--- src/rtl/div16u8u_seq_pkg.sv ---
// div_pkg: shared definitions for the sequential restoring divider.
//   - FSM state encoding (IDLE / BUSY / DONE) as plain 2-bit constants
//   - cnt_width(): width of the iteration counter for a given operand width
package div_pkg;

    typedef logic [1:0] state_t;

    localparam state_t ST_IDLE = 2'd0;
    localparam state_t ST_BUSY = 2'd1;
    localparam state_t ST_DONE = 2'd2;

    // Counter must index iterations 0..W-1; keep at least one bit for W=1.
    function automatic int unsigned cnt_width(input int unsigned w);
        if (w > 32'd1) begin
            return $clog2(w);
        end else begin
            return 32'd1;
        end
    endfunction

endpackage

--- src/rtl/div16u8u_seq_restore_step.sv ---
// div_restore_step: one combinational restoring-division step.
//   rem_i  [W-1:0]  current partial remainder (always < div_i)
//   bit_i           next dividend bit shifted in at the LSB
//   div_i  [W-1:0]  divisor
//   rem_o  [W-1:0]  next partial remainder
//   q_o             quotient bit produced by this step
module div_restore_step #(
    parameter int unsigned W = 8
) (
    input  logic [W-1:0] rem_i,
    input  logic         bit_i,
    input  logic [W-1:0] div_i,
    output logic [W-1:0] rem_o,
    output logic         q_o
);

    logic [W:0]   trial_s;
    logic [W-1:0] diff_s;

    assign trial_s = {rem_i, bit_i};
    // The true difference is below 2^W whenever it is kept, so the low W bits
    // of a modular subtraction are exact.
    assign diff_s  = trial_s[W-1:0] - div_i;

    // Restore (keep the trial value) when the divisor does not fit.
    always_comb begin
        if (trial_s >= {1'b0, div_i}) begin
            rem_o = diff_s;
            q_o   = 1'b1;
        end else begin
            rem_o = trial_s[W-1:0];
            q_o   = 1'b0;
        end
    end

endmodule

--- src/rtl/div16u8u_seq.sv ---
// div16u8u_seq: sequential unsigned divider, 2W-bit dividend / W-bit divisor,
// one quotient bit per clock, behind valid/ready handshakes.
//   clk, rst_n            clock, asynchronous active-low reset
//   in_valid / in_ready   operand handshake (A: 2W bits, B: W bits)
//   out_valid / out_ready result handshake
//   Q, R                  quotient and remainder (W bits each)
//   ovf                   quotient does not fit in W bits (includes B==0)
//   dz                    divisor was zero
module div16u8u_seq
    import div_pkg::*;
#(
    parameter int unsigned W = 8
) (
    input  logic           clk,
    input  logic           rst_n,
    input  logic           in_valid,
    output logic           in_ready,
    input  logic [2*W-1:0] A,
    input  logic [W-1:0]   B,
    output logic           out_valid,
    input  logic           out_ready,
    output logic [W-1:0]   Q,
    output logic [W-1:0]   R,
    output logic           ovf,
    output logic           dz
);

    localparam int unsigned CW = cnt_width(W);
    localparam logic [CW-1:0] CNT_LAST = CW'(W - 1);

    state_t        state_q,     state_d;
    logic [CW-1:0] cnt_q,       cnt_d;
    logic [W-1:0]  rem_q,       rem_d;
    logic [W-1:0]  dvd_q,       dvd_d;
    logic [W-1:0]  div_q,       div_d;
    logic [W-1:0]  quo_q,       quo_d;
    logic          ovf_q,       ovf_d;
    logic          dz_q,        dz_d;
    logic          in_ready_q,  in_ready_d;
    logic          out_valid_q, out_valid_d;

    logic [W-1:0]  step_rem_s;
    logic          step_q_s;
    logic [W-1:0]  a_hi_s;
    logic [W-1:0]  a_lo_s;

    assign a_hi_s = A[2*W-1:W];
    assign a_lo_s = A[W-1:0];

    div_restore_step #(.W(W)) u_step (
        .rem_i (rem_q),
        .bit_i (dvd_q[W-1]),
        .div_i (div_q),
        .rem_o (step_rem_s),
        .q_o   (step_q_s)
    );

    // Next-state logic: accept + error check, iteration, result handshake.
    always_comb begin
        state_d     = state_q;
        cnt_d       = cnt_q;
        rem_d       = rem_q;
        dvd_d       = dvd_q;
        div_d       = div_q;
        quo_d       = quo_q;
        ovf_d       = ovf_q;
        dz_d        = dz_q;
        in_ready_d  = in_ready_q;
        out_valid_d = out_valid_q;

        case (state_q)
            ST_IDLE: begin
                if (in_valid) begin
                    div_d      = B;
                    cnt_d      = '0;
                    in_ready_d = 1'b0;
                    if (B == {W{1'b0}}) begin
                        state_d     = ST_DONE;
                        quo_d       = {W{1'b1}};
                        rem_d       = a_lo_s;
                        ovf_d       = 1'b1;
                        dz_d        = 1'b1;
                        out_valid_d = 1'b1;
                    end else if (a_hi_s >= B) begin
                        state_d     = ST_DONE;
                        quo_d       = {W{1'b1}};
                        rem_d       = {W{1'b0}};
                        ovf_d       = 1'b1;
                        dz_d        = 1'b0;
                        out_valid_d = 1'b1;
                    end else begin
                        state_d = ST_BUSY;
                        rem_d   = a_hi_s;
                        dvd_d   = a_lo_s;
                        quo_d   = {W{1'b0}};
                        ovf_d   = 1'b0;
                        dz_d    = 1'b0;
                    end
                end else begin
                    state_d = ST_IDLE;
                end
            end
            ST_BUSY: begin
                rem_d = step_rem_s;
                dvd_d = {dvd_q[W-2:0], 1'b0};
                quo_d = {quo_q[W-2:0], step_q_s};
                if (cnt_q == CNT_LAST) begin
                    cnt_d       = '0;
                    state_d     = ST_DONE;
                    out_valid_d = 1'b1;
                end else begin
                    cnt_d = cnt_q + {{(CW-1){1'b0}}, 1'b1};
                end
            end
            ST_DONE: begin
                if (out_ready) begin
                    state_d     = ST_IDLE;
                    out_valid_d = 1'b0;
                    in_ready_d  = 1'b1;
                end else begin
                    state_d = ST_DONE;
                end
            end
            default: begin
                state_d     = ST_IDLE;
                cnt_d       = '0;
                in_ready_d  = 1'b1;
                out_valid_d = 1'b0;
            end
        endcase
    end

    // State and datapath registers; reset discards any operation in flight.
    always_ff @(posedge clk or negedge rst_n) begin
        if (!rst_n) begin
            state_q     <= ST_IDLE;
            cnt_q       <= '0;
            rem_q       <= '0;
            dvd_q       <= '0;
            div_q       <= '0;
            quo_q       <= '0;
            ovf_q       <= 1'b0;
            dz_q        <= 1'b0;
            in_ready_q  <= 1'b1;
            out_valid_q <= 1'b0;
        end else begin
            state_q     <= state_d;
            cnt_q       <= cnt_d;
            rem_q       <= rem_d;
            dvd_q       <= dvd_d;
            div_q       <= div_d;
            quo_q       <= quo_d;
            ovf_q       <= ovf_d;
            dz_q        <= dz_d;
            in_ready_q  <= in_ready_d;
            out_valid_q <= out_valid_d;
        end
    end

    assign in_ready  = in_ready_q;
    assign out_valid = out_valid_q;
    assign Q         = quo_q;
    assign R         = rem_q;
    assign ovf       = ovf_q;
    assign dz        = dz_q;

endmodule
--- config.mk ---
export PLATFORM = asap7
export DESIGN_NAME = div16u8u_seq
export DESIGN_NICKNAME = d
export VERILOG_FILES = /design/src/rtl/div16u8u_seq_pkg.sv /design/src/rtl/div16u8u_seq_restore_step.sv /design/src/rtl/div16u8u_seq.sv
export SDC_FILE = /design/constraint.sdc
export NUM_CORES = 1
export LEC_CHECK = 0
export ABC_AREA = 1
export CAP_MARGIN = 20
export CORE_MARGIN = 1
export CORE_UTILIZATION = 45
export CORNER = BC
export CTS_CLUSTER_DIAMETER = 25
export DETAILED_ROUTE_END_ITERATION = 12
export DONT_BUFFER_PORTS = 1
export MAX_ROUTING_LAYER = M5
export SLEW_MARGIN = 5
export SYNTH_ARGS = -nofsm -noshare
export SYNTH_HDL_FRONTEND = slang
export SYNTH_SLANG_ARGS = --single-unit
--- constraint.sdc ---
# times in ps, capacitances in fF
create_clock -name clk -period 295 [get_ports clk]
set_input_delay 14.75 -clock clk [delete_from_list [all_inputs] [get_ports clk]]
set_output_delay 14.75 -clock clk [all_outputs]
set_load 5 [all_outputs]
# [Word level (Yosys, flattened, before mapping)]
# Cells that the tools add are included.
[op_classes] add_sub_neg=2 multipliers=0 div=0 order_cmp=2 n_eq_ne=9 n_shift=0 muxes=35 bitwise_logic=2 reduce_logical=9
[ops] op="$mux W8" n=10
[ops] op="$pmux W8 S2" n=3
[ops] op="$mux W1" n=11
[ops] op="$mux W2" n=5
[ops] op="$ne A2 B2 Y1 const B" n=5
[ops] op="$ge A9 B8 Y1" n=1
[ops] op="$pmux W3 S3" n=1
[ops] op="$ge A8 B8 Y1" n=1
[ops] op="$logic_not A8 Y1" n=1
[ops] op="$reduce_and A4 Y1" n=2
[ops] op="$sub A8 B8 Y8" n=1
[ops] op="$mux W3" n=2
[ops] op="$pmux W1 S3" n=2
[ops] op="$pmux W2 S3" n=1
[ops] op="$reduce_and A2 Y1" n=3
[ops] op="$add A3 B1 Y3 const B" n=1
[ops] op="$eq A3 B3 Y1 const B" n=1
[ops] op="$ne A3 B3 Y1 const B" n=1
[ops] op="$reduce_and A3 Y1" n=1
[ops] op="$eq A2 B1 Y1 const B" n=1
[ops] op="$eq A2 B2 Y1 const B" n=1
[ops] op="$logic_not A2 Y1" n=1
[ops] op="$not A1 Y1" n=2
[ops] op="$reduce_bool A2 Y1" n=1
[totals] register_bits=41 latch_bits=0 ramBits=0 romBits=0 in_bits=28 output_inout_bits=20 word_cells=69 memories=0

# [Logic depth before layout (Yosys ltp)]
# Gate-level depths: netlist (run 1).
[logic_depth] depth_word=5 ltp_mapped=11 ltp_nobuf=11

# [By module]
# From an unflattened synthesis (run 1), not the netlist that was laid out.
[hier_totals] cells_unflattened=388 area_unflattened_um2=49.237
[by_module_without_submodules] module="div16u8u_seq" n_inst=1 cells_per_inst=296 area_per_inst_um2=38.987 seq_area_each_um2=15.542
[by_module_without_submodules] module="div_restore_step" n_inst=1 cells_per_inst=92 area_per_inst_um2=10.250 seq_area_each_um2=0.000

# [Worst setup path after synthesis (run 1)]
# OpenSTA, ideal clock, no wires.
[synth_timing] path_type="register -> register" from="reg rem_q[0] (netlist: R[0])" to="reg rem_q[6] (netlist: R[6])" setup_ps=15.1 arrival_time_ps=213.0 required_time_ps=279.9 path_slack_ps=66.9 stages_incl_launch_ff=12 path_buffers=0 synth_period_minus_slack_ps=228.1 path_cell_list="DFFASRHQNx1 INVx4 NAND2x2 NAND2x1 NOR2x1 NAND2x2 OAI21x1 INVx5 NAND2x2 NAND2x1 NAND2x1 AOI21x1"
[synth_between] elab_chain_cells=3 word_cells_on_any_way=4 cone_classes="add/sub (1); order compare (1); mux (2)"
[synth_lines] element="start: declaration" line="div16u8u_seq.sv:33" text="logic [W-1:0] rem_q, rem_d;"
[synth_lines] element="start signal: assignment" line="div16u8u_seq.sv:149" text="rem_q <= rem_d;"
[synth_lines] element="$sub A8 B8 Y8 / $ge A9 B8 Y1 (equally long branches)" line="div16u8u_seq_restore_step.sv:23, div16u8u_seq_restore_step.sv:27"
[synth_lines] element="$mux W8 (*)" line="div16u8u_seq_restore_step.sv:27" text="if (trial_s >= {1'b0, div_i}) begin"
[synth_lines] element="$pmux W8 S2 (*)" line="div16u8u_seq.sv:71" text="case (state_q)"
# Mark *: on every way between the ends. The rest lies on a longest branch, timed or not.
# A chain may end at the register's enable or synchronous reset.

# [Worst setup path in the final report (run 1)]
[layout_timing] from="reg state_q[0]" to="reg dvd_q[7]"
[layout_between] elab_chain_cells=3 word_cells_on_any_way=8 cone_classes="eq/ne (4); mux (1); reduce/logical (3)"
[layout_lines] element="start: declaration" line="div16u8u_seq.sv:31" text="state_t state_q, state_d;"
[layout_lines] element="start signal: assignment" line="div16u8u_seq.sv:147" text="state_q <= state_d;"
[layout_lines] element="$logic_not A2 Y1 / $eq A2 B1 Y1 (equally long branches)" line="div16u8u_seq.sv:71"
[layout_lines] element="$ne A2 B2 Y1 (no line) / $reduce_bool A2 Y1 (equally long branches)"
[layout_lines] element="$reduce_and A4 Y1 (no line)"
[layout_lines] element="end signal: assignment" line="div16u8u_seq.sv:150" text="dvd_q <= dvd_d;"
[layout_lines] element="end: declaration" line="div16u8u_seq.sv:34" text="logic [W-1:0] dvd_q, dvd_d;"
# Parallel ways exist; a longest one is shown, timed or not.

==> impl_metrics.json, run 1 <==
{
  "clockBufferDepth": 2,
  "slowest_delay_ps": 63,
  "drt_pre_antenna_iters": 3,
  "numClockSinks": 41,
  "p_leak_nw": 26.5,
  "clk_latency_ps": 40,
  "most-common-layout-cells": "BUFx2_ASAP7_75t_R, INVx1_ASAP7_75t_R, NOR2x1_ASAP7_75t_R",
  "synth_sequential_area_ratio": 0.331,
  "ys_types": 30,
  "tritoncts": "built",
  "outcome": "finished clean",
  "routed_wirelength_microns": 868,
  "power-per-cell-area_nw_per_um2": 38700,
  "path_buf_inv": 2,
  "min_path_type": "primary input to flip-flop",
  "worst_setup_path_start_kind": "flip-flop",
  "cts_made_buffers": 5,
  "slew_headroom": 0.571,
  "largest_net_degree_at_the_start_of_global_routing": 42,
  "mappedNetlistArea_sq_um": 47.0,
  "required_ps": 321,
  "grt_remaining_overflow": 0,
  "detail_route.drc_violations": 0,
  "final_period_utilization": 0.831,
  "globalplace.congestion": 0.568,
  "postCtsHoldBufs": 48,
  "number_of_i_o_pins": 48,
  "cts.reportedPaths.clkPinSlew_ps": 28,
  "routed_via_density": 5.98,
  "timing.max_cap.violations": 0,
  "dpl-instance-area_sq_um": 50.0,
  "route.detailed.wl_per_inst_microns": 1.63,
  "layout_commonest_cell": "BUFx2_ASAP7_75t_R",
  "total_of_flip_flops_plus_latches_after_synthesis": 41,
  "aggregate_negative_setup_slack_ps": 0,
  "rrSetupSlack_ps": 50,
  "areaGrowthSynthToFinish_pct": 15.4,
  "synthesis.yosys.warnings": 1,
  "max_clock_skew_ps": 4.19,
  "place.detailed.hpwl_microns": 689,
  "vdd_ir_drop_max_mv": 12.2,
  "timing.fmax_mhz": 4080,
  "antenna_cells_inserted": 0,
  "timing_hold_violations_final": 0,
  "floorplan.core_area_sq_um": 101,
  "fp-row-count": 37,
  "grt_first_pass_wirelength_microns": 1450,
  "drtAntennaViolNets": 0,
  "worst_slew_pin_tran_ps": 137,
  "timing.final.max_slew_violations": 0,
  "worst_path_maximum_fanout": 24,
  "min_period_ps": 245,
  "grt_setup_unrepaired": "no",
  "final-setup-viol-count": 0,
  "die_x_microns": 12.2,
  "grt_pass1_vias": 3118,
  "htree_num_levels": 2,
  "fin_nets": 488,
  "post-cts-setup-buffers": 0,
  "design_area_sq_um": 54.2,
  "clk_root_buffer_cell": "BUFx2_ASAP7_75t_R",
  "die_area_sq_um": 149,
  "cpMaxStageDelayCell": "DFFASRHQNx1_ASAP7_75t_R",
  "post_layout_power_mw": 2.10,
  "worst_setup_path_end_kind": "flip-flop",
  "grt_usage": 0.0978,
  "synthesis.area_per_instance_sq_um": 0.126,
  "detail_route.iter0.violations": 37,
  "initial_utilization": 0.463,
  "setup.worst_path.class": "flip-flop to flip-flop",
  "number_of_vias_after_detailed_routing": 3188,
  "cts-resized-gates": 0,
  "die_ht_microns": 12.2,
  "worst-endpoint-arrival_ps": 271,
  "filler_cell_count": 597,
  "port_buffers": 0,
  "final_layout_size_suffix_gt1_frac": 0.248,
  "fin_worst_hold_slack_ps": 3.02,
  "path_delay_family": "simple AND/OR/NAND/NOR gates",
  "gate_count_after_technology_mapping": 372,
  "ordered_list_of_cells_on_the_worst_path": "AND2x2 > NAND2x1 > AND2x2 > INVx3 > AOI21x1 > BUFx6f > NAND2x1 > OAI21x1"
}
[synthesized netlist by cell type, drive strengths merged]
cell        n  area, sq um
AND2       16         1.46
AND3        4        0.350
AO21       32         2.80
AOI21      37         4.32
AOI22      10         1.46
BUF        13         1.28
DFFASRHQN  41         15.5
FA          1        0.204
INV        64         3.08
MAJ         3        0.394
NAND2      50         4.78
NAND3       1        0.160
NOR2       49         4.34
NOR3        5        0.802
OA21        1        0.102
OAI21      25         2.92
OR4         2        0.204
TIEHI       1       0.0437
XNOR2       6        0.977
XOR2       11         1.76
[stage by stage]
step	instances	utilization	setup WS [ps]
floorplan	412	-	66.9
global placement	477	0.493	58.6
detailed placement	477	0.493	55.5
CTS	532	0.534	50.9
global route	533	0.534	40.0
finish	533	0.534	49.8
[kinds of logic (layout without fill, tap and decap cells)]
kind of cell    after synthesis  count (layout)  synth area share
buf+inv                      77             124            0.0928
flops                        41              41             0.331
compound gates              105             105             0.247
fa+ha+maj                     4               4            0.0127
simple gates                127             127             0.258
other cells                   1              41          0.000931
xor+xnor                     17              17            0.0583
[power breakdown]
group / total, mW / internal, mW / leakage, nW / switching [mW]
sequential: 0.498 / 0.364 / 4.73 / 0.135
combinational: 1.49 / 0.608 / 21.3 / 0.883
clock: 0.109 / 0.0425 / 0.413 / 0.0668
[sequential cells by signal, indices dropped and copies added (netlist names)]
| signal | count |
|---|---|
| cnt_q | 3 |
| out_valid | 1 |
| dz | 1 |
| Q | 8 |
| R | 8 |
| state_q | 2 |
| in_ready | 1 |
| div_q | 8 |
| ovf | 1 |
| dvd_q | 8 |
[worst paths after layout]
check / startpoint / to / cells past startpoint
worst max register to register: state_q[0] / dvd_q[7] / 8
worst max-delay path: state_q[0] / dvd_q[7] / 8
max in group asynchronous: rst_n / in_ready / 2
min in group asynchronous: rst_n / Q[3] / 2
worst min register to register: dvd_q[3] / dvd_q[3] / 1
worst min-delay path: A[7] / dvd_q[7] / 4
[cell type report]
cell class | count | area, sq um | area share
clock buffers | 7 | 0.612 | 0.0113
inverters | 64 | 3.08 | 0.0568
multi-input cells | 253 | 27.0 | 0.499
flip-flops and latches | 41 | 15.5 | 0.287
well taps | 74 | 2.16 | 0.0398
tie cells | 41 | 1.79 | 0.0331
repair buffers | 53 | 3.98 | 0.0734
[worst reg2reg max path: stages, from the launching register on]
cell	delay (ps)
DFFASRHQNx1_ASAP7_75t_R	63
AND2x2_ASAP7_75t_R	28
NAND2x1_ASAP7_75t_R	10
AND2x2_ASAP7_75t_R	32
INVx3_ASAP7_75t_R	27
AOI21x1_ASAP7_75t_R	19
BUFx6f_ASAP7_75t_R	25
NAND2x1_ASAP7_75t_R	20
OAI21x1_ASAP7_75t_R	7
[routing by layer]
metal / track usage / vias up / routed length [microns]
M7: - / - / 0
M6: - / 0 / 0
M5: 0.0235 / 0 / 41
M4: 0.0206 / 39 / 49
M3: 0.157 / 93 / 436
M2: 0.165 / 1759 / 341
M1: - / 1297 / -
Power figures use the tool's default switching activity.
==> inputs of run 2 (changes only) <==
clock period = 220 ps   (was 295 ps; I/O delays follow)
==> impl_metrics.json, run 2 (synthesis results as in run 1) <==
{
  "p_leak_nw": 29.3,
  "vdd_ir_drop_max_mv": 16.1,
  "detail_route.iter0.violations": 68,
  "slowest_delay_ps": 64,
  "worst-endpoint-arrival_ps": 243,
  "dpl-instance-area_sq_um": 52.1,
  "routed_wirelength_microns": 937,
  "drtAntennaViolNets": 0,
  "final-setup-viol-count": 0,
  "fin_nets": 531,
  "fin_worst_setup_slack_ps": 5.99,
  "power-per-cell-area_nw_per_um2": 52300,
  "tritoncts": "built",
  "timing.fmax_mhz": 4670,
  "numClockSinks": 41,
  "drt_pre_antenna_iters": 3,
  "placedCellCount": 501,
  "required_ps": 249,
  "layout.cells.non_filler": 577,
  "violated_checks": "hold timing",
  "layout_commonest_cell": "BUFx2_ASAP7_75t_R",
  "die_x_microns": 12.2,
  "worst_setup_path_start_kind": "flip-flop",
  "setup.worst_path.class": "flip-flop to flip-flop",
  "cpMaxStageDelayCell": "DFFASRHQNx1_ASAP7_75t_R",
  "clk_latency_ps": 43,
  "number_of_i_o_pins": 48,
  "clockBufferDepth": 2,
  "multiInputGateArea_sq_um": 27.0,
  "worst_path_maximum_fanout": 5,
  "worst_setup_path_end_kind": "flip-flop",
  "fp-row-count": 37,
  "routed_via_density": 5.92,
  "slew_headroom": 0.549,
  "antenna_cells_inserted": 0,
  "path_buf_inv": 1,
  "timing.max_cap.violations": 0,
  "path_delay_family": "flip-flops",
  "worst_path_depth": 9,
  "placement_setup_slack_ps": 11.2,
  "clk_root_buffer_cell": "BUFx2_ASAP7_75t_R",
  "max_clock_skew_ps": 4.74,
  "timing_hold_violations_final": 4,
  "die_ht_microns": 12.2,
  "grt_pass1_vias": 3361,
  "grt_first_pass_wirelength_microns": 1570,
  "worst_slew_pin_tran_ps": 144,
  "areaGrowthSynthToFinish_pct": 23.1,
  "outcome": "finished, violations left",
  "detail_route.drc_violations": 0,
  "largest_net_degree_at_the_start_of_global_routing": 42,
  "final_layout_size_suffix_gt1_frac": 0.316,
  "grt_usage": 0.105,
  "worst_setup_path_startpoint": "div_q[4]",
  "grt_remaining_overflow": 0,
  "place.detailed.hpwl_microns": 707,
  "min_period_ps": 214,
  "fin_worst_hold_slack_ps": -1.96,
  "r2r-start": "div_q[4]",
  "route.detailed.wl_per_inst_microns": 1.62,
  "design_area_sq_um": 57.8,
  "ff_latch_area_sq_um": 15.5,
  "cts.reportedPaths.clkPinSlew_ps": 33,
  "floorplan.core_area_sq_um": 101,
  "globalplace.congestion": 0.581,
  "die_area_sq_um": 149,
  "number_of_vias_after_detailed_routing": 3415,
  "htree_num_levels": 2,
  "most-common-layout-cells": "BUFx2_ASAP7_75t_R, INVx1_ASAP7_75t_R, NOR2x1_ASAP7_75t_R",
  "timing.final.max_slew_violations": 0,
  "final_period_utilization": 0.973,
  "initial_utilization": 0.463,
  "filler_cell_count": 568,
  "min_path_type": "primary input to async pin",
  "port_buffers": 0,
  "ordered_list_of_cells_on_the_worst_path": "XNOR2x2 > AND2x2 > NAND2x1 > OAI21x1 > NAND2x2 > BUFx3 > AOI21x1 > OAI21x1 > AOI21x1",
  "cts_made_buffers": 5,
  "worst_r2r_path_depth": 9
}
## run 2: worst paths after layout
| check | slack (ps) | endpoint |
|---|---|---|
| max | 6 | R[0] |
| min | -2 | div_q[2] |
| max reg2reg | 6 | R[0] |
| min reg2reg | 38 | dvd_q[0] |
| max in group asynchronous | 157 | in_ready |
| min in group clk | 2 | div_q[3] |
## run 2: final cells by class
| cell class | instances | area share |
|---|---|---|
| Sequential cell | 41 | 0.269 |
| Clock buffer | 5 | 0.00630 |
| Inverter | 64 | 0.0534 |
| Clock inverter | 3 | 0.00454 |
| Tie cell | 41 | 0.0310 |
| Tap cell | 74 | 0.0373 |
| Multi-Input combinational cell | 253 | 0.467 |
| Timing Repair Buffer | 96 | 0.131 |
## run 2: metal layers
metal	vias up	track usage	wire (microns)
M3	121	0.169	475
M6	0	-	0
M7	-	-	0
M5	0	0.0240	41
M1	1385	-	-
M2	1871	0.183	368
M4	38	0.0179	52
## run 2: worst register-to-register path: cells and delay by family, from the launching register on
family | cells | stage delay (ps)
compound gates | 4 | 50
flops | 1 | 64
buf+inv | 1 | 20
simple gates | 3 | 38
xor+xnor | 1 | 29
## run 2: where the power goes
| part | switching [mW] | internal (mW) |
|---|---|---|
| Combinational | 1.28 | 0.972 |
| Sequential | 0.139 | 0.488 |
| Clock | 0.108 | 0.0406 |
## run 2: what timing repair did
item | 4_1_cts | 5_1_grt
setup buffers | 0 | 5
hold buffers | 61 | 2
setup endpoints to repair | 0 | 9
gates resized for setup | 0 | 1
endpoints found under the hold margin | 72 | 2
## run 2: stage by stage
step / power [mW] / TNS (ps) / utilization / hold WS [ps]
finish: 3.02 / 0 / 0.570 / -1.96
global route: 3.16 / -0.163 / 0.570 / 0.300
CTS: 3.00 / 0 / 0.564 / 0.135
detailed placement: 2.75 / 0 / 0.514 / -4.98
floorplan: 2.50 / -23.9 / - / -14.8
global placement: 2.75 / 0 / 0.514 / -4.94
